## src/rtl/button_debounce.sv

```systemverilog
// Debounces one raw pushbutton using a sampled stability count and produces a clean level.
// It also emits single-cycle press/release pulses, with optional auto-repeat while held.
module button_debounce #(
    parameter int STABLE_TICKS = 4,
    parameter int REPEAT_TICKS = 0
) (
    input  logic clk,
    input  logic reset,
    input  logic enable_in,
    input  logic btn_raw,
    output logic btn_level,
    output logic press_pulse,
    output logic release_pulse
);

    localparam int MAX_TICKS = (STABLE_TICKS > REPEAT_TICKS) ? STABLE_TICKS : REPEAT_TICKS;
    localparam int CW        = $clog2(MAX_TICKS) + 1;
    localparam logic [CW-1:0] STABLE_LAST = CW'(STABLE_TICKS - 1);
    localparam logic [CW-1:0] REPEAT_LAST = CW'((REPEAT_TICKS > 0) ? REPEAT_TICKS - 1 : 0);

    typedef enum logic [1:0] {
        IDLE,
        PRESS_WAIT,
        PRESSED,
        RELEASE_WAIT
    } state_t;

    state_t        state, state_n;
    logic [CW-1:0] cnt, cnt_n;
    logic [CW-1:0] rcnt, rcnt_n;
    logic          level_n, press_n, release_n;
    logic          s1, btn_sync;

    // NOTE: sequential state uses non-blocking assignments so every flop samples pre-edge values.
    always_ff @(posedge clk) begin
        if (!reset) begin
            s1       <= 1'b0;
            btn_sync <= 1'b0;
        end else begin
            s1       <= btn_raw;
            btn_sync <= s1;
        end
    end

    always_comb begin
        // NOTE: every combinational output gets a default first so no path infers a latch.
        state_n   = state;
        cnt_n     = cnt;
        rcnt_n    = rcnt;
        press_n   = 1'b0;
        release_n = 1'b0;

        case (state)
            IDLE: begin
                if (btn_sync) begin
                    state_n = PRESS_WAIT;
                    cnt_n   = '0;
                end
            end
            PRESS_WAIT: begin
                if (!btn_sync) begin
                    state_n = IDLE;
                    cnt_n   = '0;
                end else if (enable_in) begin
                    if (cnt == STABLE_LAST) begin
                        state_n = PRESSED;
                        rcnt_n  = '0;
                        press_n = 1'b1;
                    end else begin
                        cnt_n = cnt + 1'b1;
                    end
                end
            end
            PRESSED: begin
                if (!btn_sync) begin
                    state_n = RELEASE_WAIT;
                    cnt_n   = '0;
                    rcnt_n  = '0;
                end else if (REPEAT_TICKS > 0 && enable_in) begin
                    if (rcnt == REPEAT_LAST) begin
                        rcnt_n  = '0;
                        // With REPEAT_TICKS=1 this keeps press pulses from touching back to back.
                        press_n = !press_pulse;
                    end else begin
                        rcnt_n = rcnt + 1'b1;
                    end
                end
            end
            RELEASE_WAIT: begin
                if (btn_sync) begin
                    state_n = PRESSED;
                    rcnt_n  = '0;
                end else if (enable_in) begin
                    if (cnt == STABLE_LAST) begin
                        state_n   = IDLE;
                        release_n = 1'b1;
                    end else begin
                        cnt_n = cnt + 1'b1;
                    end
                end
            end
            default: state_n = IDLE;
        endcase

        level_n = (state_n == PRESSED) || (state_n == RELEASE_WAIT);
    end

    always_ff @(posedge clk) begin
        if (!reset) begin
            state         <= IDLE;
            cnt           <= '0;
            rcnt          <= '0;
            btn_level     <= 1'b0;
            press_pulse   <= 1'b0;
            release_pulse <= 1'b0;
        end else begin
            state         <= state_n;
            cnt           <= cnt_n;
            rcnt          <= rcnt_n;
            btn_level     <= level_n;
            press_pulse   <= press_n;
            release_pulse <= release_n;
        end
    end

endmodule

```

## config.mk

```make
export PLATFORM = ihp-sg13g2
export DESIGN_NAME = button_debounce
export DESIGN_NICKNAME = d
export VERILOG_FILES = /design/src/rtl/button_debounce.sv
export SDC_FILE = /design/constraint.sdc
export NUM_CORES = 1
export LEC_CHECK = 0
export ABC_AREA = 1
export BUFFER_PORTS_ARGS = -buffer_cell sg13g2_buf_2
export CORE_AREA = 24 24 87 90
export CTS_BUF_LIST = sg13g2_buf_2 sg13g2_buf_4 sg13g2_buf_8
export DETAILED_ROUTE_END_ITERATION = 8
export DIE_AREA = 0 0 111 114
export GPL_ROUTABILITY_DRIVEN = 0
export PLACE_DENSITY_LB_ADDON = 0.1
export REMOVE_ABC_BUFFERS = 1
export SYNTH_ARGS = -nofsm -noshare
export SYNTH_HDL_FRONTEND = slang
export SYNTH_SLANG_ARGS = --single-unit
```

## constraint.sdc

```tcl
create_clock -name clk -period 0.8 [get_ports clk]
set_input_delay 0.08 -clock clk [delete_from_list [all_inputs] [get_ports clk]]
set_output_delay 0.08 -clock clk [all_outputs]
set_load 0.05 [all_outputs]
```

### Yosys cells after proc, flatten, opt, wreduce, memory -nomap -nowiden

Index checks and enable logic that the tools add are counted.

* flip-flop bits (word level): 10
* input bits: 4
* output and inout bits: 3
* logic and storage cells: 42

* add/subtract/negate cells: 1
* eq/ne operators: 9
* mux-type cells: 18
* bitwise gates (word level): 2
* reduce and logical (&&, ||, !) cells: 5

Operator list (number)
* 2-to-1 mux 3 bit: 6
* 2-to-1 mux 2 bit: 8
* case mux 3 bit (4 select lines): 1
* == test 2 bit (second input constant): 4
* case mux 2 bit (4 select lines): 1
* inequality test 2 bit (second input constant): 3
* AND reduction 3 bit: 2
* adder 3 x 1 -> 3 bit (second input constant): 1
* == test 3 x 2 -> 1 bit (second input constant): 1
* OR reduction 3 bit: 1
* == test 2 x 1 -> 1 bit (second input constant): 1
* logical NOT 2 bit: 1
* 2-to-1 mux 1 bit: 2
* NOT 1 bit: 2
* logical OR 1 bit: 1

### Logic depth before layout (Yosys ltp)

Gate-level depths: netlist of run 1.

* depth after elaboration: 7
* depth in mapped cells: 7
* depth with buffers taken out: 7

### Least setup slack after synthesis of run 1

OpenSTA, ideal clock, no wires.

* kind: register to register
* start point: reg, netlist name btn_level
* end point: reg cnt[0]
* library setup time: 0.120 ns
* data arrival time: 0.739 ns
* required time: 0.680 ns
* setup slack: -0.059 ns
* cell stages (with the launch flop): 6
* path buffers: 0
* period minus slack after synthesis: 0.859 ns
* path through: dfrbpq_1 > xnor2_1 > nand2_2 > o21ai_1 > nand2_1 > nor2_1

RTL lines
* end signal: assignment: line 118 `cnt <= cnt_n;`
* end: declaration: line 29 `logic [CW-1:0] cnt, cnt_n;`

### Worst setup path after layout of run 1

* start point: reg cnt[0]
* end point: reg btn_level

* word-level cells in the longest chain between the ends: 7
* elaborated cells between the ends (all ways): 11
* those cells by class: 3 x eq/ne; 7 x mux; 1 x reduce/logical

RTL lines
* == test 3 x 2 -> 1 bit (*): line 65, 94
* 2-to-1 mux 2 bit (on tied branches): line 94, 65
* 2-to-1 mux 2 bit (on tied branches): line 93, 64
* 2-to-1 mux 2 bit (on tied branches): line 90, 61
* case mux 2 bit (4 select lines) (*): line 53 `case (state)`
* == test 2 bit: line 105 `level_n = (state_n == PRESSED) || (state_n == RELEASE_WAIT);`
* logical OR 1 bit (*): line 105
* end signal: assignment: line 120 `btn_level <= level_n;`
* end: declaration: line 11 `output logic btn_level,`

Mark *: on every way between the ends. The rest lies on a longest branch, timed or not.
A chain may end at the register's enable or synchronous reset.

==> results of run 1 <==
-- cells by family (layout without fill, tap and decap cells) --
kind of cell / after synthesis / in the layout / share of synthesized area
AO/OA/AOI/OAI: 6 / 6 / 0.0706
XOR/XNOR: 1 / 1 / 0.0188
buffers and inverters: 8 / 25 / 0.0612
flip-flops: 9 / 9 / 0.572
other: 1 / 9 / 0.00941
AND/OR/NAND/NOR: 25 / 25 / 0.268
-- placed cells by master, fill, tap and decap left out --
master and instances:
nand3_1 3, nor2b_2 1, nand2_2 2, buf_2 9, nand2_1 12, nor2_1 3
buf_1 7, nor4_2 1, inv_2 2, inv_1 7, nor4_1 1, dfrbpq_1 7
o21ai_1 2, nor2b_1 1, tiehi 9, nand2b_1 1, a21oi_1 4, xnor2_1 1
dfrbpq_2 2
-- registers in the layout, indices dropped and copies added, names as in the netlist --
name	cells
release_pulse	1
state	1
cnt	3
press_pulse	1
s1	1
btn_sync	1
btn_level	1
-- layer usage --
layer   vias to the layer above  share of wire  GRT usage
Metal4                        0          0.011          0
Metal3                        4           0.49     0.0293
Metal5                        -              0          0
Metal2                      141           0.49     0.0309
Metal1                      203              -          -
-- power by group through the flow --
stage	logic [W]	clock network [W]	registers, W
floorplan	0.0000193	0	0.000626
global placement	0.0000323	0	0.000627
detailed placement	0.0000324	0	0.000627
CTS	0.0000324	0.000183	0.000617
global route	0.0000432	0.000200	0.000618
finish	0.0000369	0.000172	0.000619
-- final cells by class --
| type | count | area share |
|---|---|---|
| clock buffer | 3 | 0.0276 |
| clock inverter | 1 | 0.00552 |
| inverter | 8 | 0.0479 |
| multi-input combinational | 32 | 0.295 |
| sequential | 9 | 0.451 |
| tie | 9 | 0.0663 |
| timing repair buffer | 13 | 0.107 |
-- worst max-delay path by stage --
stage,from,end,slack [ps]
global route,btn_level,cnt[0],-30
global placement,cnt[0],btn_level,30
detailed placement,cnt[0],state[0],30
floorplan,btn_level,cnt[0],-60
CTS,cnt[0],btn_level,7
finish,cnt[0],btn_level,40
-- repair_timing --
action	in CTS	in global routing
setup endpoints to repair	1	7
setup buffers	1	4
gates resized for setup	0	4
pin swaps	0	3
-- through the flow --
stage	power (W)	TNS, ps	instance area (sq um)
2_1_floorplan	0.000646	-111	829
3_3_place_gp	0.000659	0	898
3_5_place_dp	0.000659	0	898
4_1_cts	0.000832	0	938
5_1_grt	0.000861	-129	985
6_report	0.000828	0	985
-- worst reg2reg max path, stage delays in order, from the launching register on --
cell      delay [ps]
dfrbpq_2         210
nand2_2           50
inv_2             30
nand3_1          140
nand2b_1         140
a21oi_1           70
==> flow_summary.yaml, run 1 <==
setup_path:
  critical_path_buf_inv_count: 1
  rr_endpoint: "btn_level"
  critPathSlowestCell: "dfrbpq_2"
  cp_top_family: "simple AND/OR/NAND/NOR gates"
  r2r-start: "cnt[0]"
  worst-path-stages: 5
  crit_type: "reg2reg"
  worst_r2r_path_depth: 5
  path_cells: "nand2_2 -> inv_2 -> nand3_1 -> nand2b_1 -> a21oi_1"
  arrival_ps: 790
  crit_required_ps: 830
  r2r_slack_ps: 40
  cp-end-kind: "register"
  start_kind: "register"
  critPathMaxFanout: 4
  slowest_delay_ps: 210
finish:
  ff_latch_area_sq_um: 445
  syn_to_final_growth_pct: 27.8
  diodes: 0
  fin_util: 0.259
  drive_gt1_frac: 0.227
  fin_cells: 75
  multi_input_area_sq_um: 290
  fillers: 280
  nets: 80
floorplan:
  tapCellCount: 0
  initial_core_util: 0.203
  core_sq_um: 3800
  io_pins: 7
  dieArea_sq_um: 12700
  die_h_microns: 114
  rows: 16
  die_x_microns: 111
timing:
  rsz0062_at_grt: "true"
  tightest_slew_ps: 149
  slew_headroom: 0.941
  period_share: 0.951
  finalMaxSlewViolations: 0
  skew_ps: 4.75
  finalSetupViolations: 0
  final-hold-violation-count: 0
  period_minus_slack_ps: 761
  finalWorstSetupSlack_ps: 39.3
  fin_hold_ws_ps: 63.5
  fanout_violations: 0
  max_freq_mhz: 1310
synthesis:
  ys_warn_count: 1
  synth_ff_type: "dfrbpq_1"
  synth_seq_cells: 9
  synth_top_area_share: 0.572
  synth_top_cells_by_count: "12 x nand2_1, 9 x dfrbpq_1, 6 x inv_1"
  synth.distinct_cells: 14
  syn-cell-area_sq_um: 771
  synth.most_common_cell: "nand2_1"
  yosysTopAreaCell: "dfrbpq_1"
  syn_inst: 50
  synth_area_per_cell_sq_um: 15.4
  synth.area.top_cells: "dfrbpq_1 57%, nand2_1 11%, a21oi_1 4.7%, inv_1 4.2%, nand3_1 3.5%"
  synth_seq_area_share: 0.572
cts:
  clock_path_buffers: 2
  cts_root_buf: "buf_2"
  numClockSinks: 9
  clk_pin_slew_worst_paths_ps: 60
  cts_hold_buf: 0
  clock_latency_ps: 160
  cts_tree: "built"
  cts-buffers-inserted: 3
  htreeDepth: 1
route:
  wl_microns: 1240
  wl_metal2_microns: 612
  postRouteAntennaNets: 0
  via_per_inst: 4.64
  drt_iter0_drc: 22
  post-route-drc-count: 0
  dr.pass1.iters: 4
  wl_per_cell_microns: 16.5
  wl_metal4_microns: 14
  vias: 348
  wl_metal3_microns: 613
power_and_ir_drop:
  power.internal_w: 0.000709
  vdd_drop_max_uv: 3330
  power_frac_seq: 0.747
  p_comb_frac: 0.045
  sw_frac_of_total: 0.144
  p_switching_w: 0.000119
  cellPowerDensity_nw_per_um2: 840
  p_leak_nw: 176
  clockPowerShare: 0.208
placed_design:
  place_inst: 66
  hpwl_microns: 959
  port_buffers: 6
  pre_cts_ws_ps: 26.7
global_routing:
  grt_pass1_vias: 351
  grt_max_degree: 6
  antenna_found_initial: 0
  grt_pass1_wl_microns: 1900
  grt.total_usage: 0.0150
  gr-total-overflow: 0
min_path:
  hold_class: "in2reg"
  min_to: "s1"
  hp-start: "btn_raw"
  worstHoldPathCells: 3
run:
  cap_violations: 0
run_status:
  outcome: "finished clean"
No activity file was read; power rests on OpenSTA's default activity.
==> inputs of run 2 (changes only) <==
==> constraint.sdc (replaced) <==
create_clock -name clk -period 0.9 [get_ports clk]
set_input_delay 0.09 -clock clk [delete_from_list [all_inputs] [get_ports clk]]
set_output_delay 0.09 -clock clk [all_outputs]
set_load 0.05 [all_outputs]
==> flow_summary.yaml, run 2 (same netlist as run 1, synthesis figures left out) <==
floorplan:
  dieArea_sq_um: 12700
  rows: 16
  die_x_microns: 111
  tapCellCount: 0
  die_h_microns: 114
  initial_core_util: 0.203
  core_sq_um: 3800
  io_pins: 7
route:
  vias: 327
  post-route-drc-count: 0
  postRouteAntennaNets: 0
  dr.pass1.iters: 2
  via_per_inst: 4.74
  wl_per_cell_microns: 16.9
  drt_iter0_drc: 20
  wl_microns: 1170
finish:
  final_common_cell: "nand2_1"
  nets: 74
  design_area_sq_um: 924
  largest_reg_flops: 3
  final_cell_mix: "12 x nand2_1, 9 x dfrbpq_1, 9 x tiehi, 9 x buf_2, 7 x inv_1"
  max_flop_register: "cnt"
  fin_util: 0.243
  diodes: 0
  drive_gt1_frac: 0.188
  syn_to_final_growth_pct: 19.8
run_status:
  outcome: "finished clean"
setup_path:
  critical_path_buf_inv_count: 1
  critPathSlowestCell: "dfrbpq_1"
  start_kind: "register"
  critPathLaunch: "cnt[0]"
  crit_required_ps: 930
  crit_type: "reg2reg"
  cp-end-kind: "register"
  slowest_delay_ps: 210
  arrival_ps: 820
  path_cells: "nand2_2 -> inv_2 -> nand3_1 -> nand2b_1 -> a21oi_1"
  r2r-start: "cnt[0]"
  cp_top_family: "simple AND/OR/NAND/NOR gates"
  critPathMaxFanout: 4
timing:
  finalWorstSetupSlack_ps: 109
  finalSetupViolations: 0
  finalSetupTns_ps: 0
  fanout_violations: 0
  final-hold-violation-count: 0
  finalMaxSlewViolations: 0
  skew_ps: 3.26
  fin_hold_ws_ps: 72.0
  period_share: 0.879
  period_minus_slack_ps: 791
  rsz0062_at_grt: "false"
  max_freq_mhz: 1260
  tightest_slew_ps: 160
  slew_headroom: 0.936
global_routing:
  grt_max_degree: 9
  grt.total_usage: 0.0146
  grt_pass1_vias: 325
  grt_pass1_wl_microns: 1860
  antenna_found_initial: 0
  gr-total-overflow: 0
power_and_ir_drop:
  p_leak_nw: 175
  cellPowerDensity_nw_per_um2: 791
  vdd_drop_max_uv: 2840
min_path:
  hold_class: "in2reg"
  hp-start: "btn_raw"
cts:
  cts-buffers-inserted: 3
  numClockSinks: 9
  cts_hold_buf: 0
  clock_path_buffers: 2
  htreeDepth: 1
  clk_pin_slew_worst_paths_ps: 60
  cts_tree: "built"
  cts_root_buf: "buf_2"
  clock_latency_ps: 160
placed_design:
  pre_cts_ws_ps: 121
  place_area_sq_um: 884
  port_buffers: 6
  hpwl_microns: 924
run:
  cap_violations: 0
[run 2: cell types whose count changed in the layout (fill, tap and decap cells not counted), sizes merged]
| cell | delta |
|---|---|
| buf | -6 |
[run 2: where the power goes]
part / internal [W] / switching (W) / total, W
logic: 0.0000104 / 0.0000172 / 0.0000276
registers: 0.000546 / 0.00000317 / 0.000549
clock network: 0.0000695 / 0.0000846 / 0.000154
total: 0.000626 / 0.000105 / 0.000731
[run 2: worst paths after layout]
check	slack [ps]	depth (start not counted)	endpoint
worst min register to register	260	2	btn_sync
worst max register to register	110	5	btn_level
worst max-delay path	110	5	btn_level
worst min-delay path	70	3	s1
[run 2: final cells by class]
cell class	instances	area [sq um]
sequential	9	441
fill	295	2880
clock inverter	1	5.44
inverter	8	47.2
clock buffer	3	27.2
multi-input combinational	32	276
timing repair buffer	7	61.7
tie	9	65.3
[run 2: worst register-to-register path, delay by kind of cell, from the launching register on]
family | cells | stage delay [ps]
AND/OR/NAND/NOR | 3 | 340
AO/OA/AOI/OAI | 1 | 80
flip-flops | 1 | 210
buffers and inverters | 1 | 30
[run 2: routing by layer]
layer   vias up  track usage  routed length [microns]
Metal5        -            0                        0
Metal4        0            0                        6
Metal3        2       0.0267                      564
Metal2      134       0.0324                      599
Metal1      191            -                        -
[run 2: through the flow]
step	instances	power, W
3_3_place_gp	64	0.000585
6_report	69	0.000731
2_1_floorplan	58	0.000574
4_1_cts	68	0.000739
3_5_place_dp	64	0.000585
5_1_grt	69	0.000760
[run 2: what timing repair did]
action | CTS | global route
gates resized for setup | 0 | 0
endpoints found under the setup margin | 0 | 1
setup buffers | 0 | 1
==> inputs of run 3 (changes only) <==
==> constraint.sdc (replaced) <==
create_clock -name clk -period 1 [get_ports clk]
set_input_delay 0.1 -clock clk [delete_from_list [all_inputs] [get_ports clk]]
set_output_delay 0.1 -clock clk [all_outputs]
set_load 0.05 [all_outputs]
==> flow_summary.yaml, run 3 (same netlist as run 1, synthesis figures left out) <==
min_path:
  hp-start: "btn_raw"
  worstHoldPathCells: 3
  min_to: "s1"
  hold_class: "in2reg"
floorplan:
  dieArea_sq_um: 12700
  io_pins: 7
  tapCellCount: 0
  initial_core_util: 0.203
  die_h_microns: 114
  core_sq_um: 3800
  rows: 16
  die_x_microns: 111
setup_path:
  worst_r2r_path_depth: 5
  critPathMaxFanout: 4
  rr_endpoint: "btn_level"
  slowest_delay_ps: 210
  r2r_slack_ps: 200
  critPathLaunch: "cnt[0]"
  critical_path_buf_inv_count: 1
  arrival_ps: 840
  path_cells: "nand2_2 -> inv_2 -> nand3_1 -> nand2b_1 -> a21oi_1"
  start_kind: "register"
  critPathSlowestCell: "dfrbpq_1"
  crit_type: "reg2reg"
  crit_required_ps: 1030
  cp_top_family: "simple AND/OR/NAND/NOR gates"
  r2r-start: "cnt[0]"
  cp-end-kind: "register"
finish:
  syn_to_final_growth_pct: 18.8
  largest_reg_flops: 3
  multi_input_area_sq_um: 276
  nets: 73
  fillers: 284
  diodes: 0
  drive_gt1_frac: 0.191
  ff_latch_area_sq_um: 441
  max_flop_register: "cnt"
  final_common_cell: "nand2_1"
  fin_util: 0.241
  final_cell_mix: "12 x nand2_1, 9 x dfrbpq_1, 9 x tiehi, 9 x buf_2, 7 x inv_1"
power_and_ir_drop:
  power_w: 0.000659
  clockPowerShare: 0.213
  vdd_drop_max_uv: 3340
  p_leak_nw: 180
  sw_frac_of_total: 0.145
  p_comb_frac: 0.038
  power.internal_w: 0.000563
  power_frac_seq: 0.750
  p_switching_w: 0.0000956
  cellPowerDensity_nw_per_um2: 719
global_routing:
  grt_pass1_wl_microns: 1890
  use_metal2: 0.0305
  gr-usage-metal3: 0.0301
  grt_pass1_vias: 328
  grt_max_degree: 9
  grt.total_usage: 0.0152
  grt_most_used_layer: "Metal2"
  use_metal4: 0
  antenna_found_initial: 0
  gr-total-overflow: 0
route:
  wl_per_cell_microns: 16.8
  wl_metal4_microns: 0
  wl_metal3_microns: 592
  wl_metal2_microns: 551
  vias: 322
  drt_iter0_drc: 31
  dr.pass1.iters: 4
  wl_microns: 1140
  postRouteAntennaNets: 0
  via_per_inst: 4.74
  post-route-drc-count: 0
cts:
  htreeDepth: 1
  clock_latency_ps: 160
  cts-buffers-inserted: 3
  cts_hold_buf: 0
  numClockSinks: 9
  clock_path_buffers: 2
  cts_resized: 0
  cts_setup_buffers: 0
  cts_tree: "built"
  cts_root_buf: "buf_2"
  clk_pin_slew_worst_paths_ps: 50
timing:
  finalMaxSlewViolations: 0
  slew_headroom: 0.934
  finalWorstSetupSlack_ps: 195
  skew_ps: 1.69
  period_minus_slack_ps: 805
  finalSetupTns_ps: 0
  final-hold-violation-count: 0
  finalSetupViolations: 0
  fanout_violations: 0
  rsz0062_at_grt: "false"
  period_share: 0.805
  tightest_slew_ps: 165
  max_freq_mhz: 1240
placed_design:
  port_buffers: 6
  pre_cts_ws_ps: 198
run:
  cap_violations: 0
run_status:
  outcome: "finished clean"
run 3: cell types whose count changed in the layout (fill, tap and decap cells not counted):
cell,change
buf_1,-1
run 3: power groups by stage:
stage          combinational [W]  clock, W  sequential, W
4_1_cts                0.0000250  0.000151       0.000493
6_report               0.0000248  0.000140       0.000494
5_1_grt                0.0000291  0.000165       0.000493
3_3_place_gp           0.0000254         0       0.000502
2_1_floorplan          0.0000155         0       0.000501
3_5_place_dp           0.0000250         0       0.000502
run 3: final cells by class:
cell class / instances / share of cell area
Sequential cell: 9 / 0.481
Multi-Input combinational cell: 32 / 0.301
Tie cell: 9 / 0.0713
Timing Repair Buffer: 6 / 0.0594
Inverter: 8 / 0.0515
Clock buffer: 3 / 0.0297
Clock inverter: 1 / 0.00594
run 3: per-layer routing:
metal   vias up  part of all wire
Metal5        -                 0
Metal4        0                 0
Metal3        0              0.52
Metal2      133              0.48
Metal1      189                 -
run 3: tightest hold or removal path, stage by stage:
cell and delay (ps):
buf_2 60, nand2_1 30, inv_1 20
run 3: worst max path at each step:
| stage | to | slack [ps] | cells past startpoint |
|---|---|---|---|
| 6_report | btn_level | 200 | 5 |
| 5_1_grt | cnt[0] | 110 | 5 |
| 4_1_cts | btn_level | 180 | 5 |
| 3_5_place_dp | btn_level | 200 | 5 |
| 3_3_place_gp | btn_level | 190 | 5 |
| 2_1_floorplan | cnt[0] | 140 | 5 |
run 3: metrics by stage:
step                std cells  cell area, sq um  hold WS, ps
floorplan                  58               829          179
global placement           64               884          243
detailed placement         64               884          246
CTS                        68               916         73.4
global route               68               916         76.5
finish                     68               916         83.7
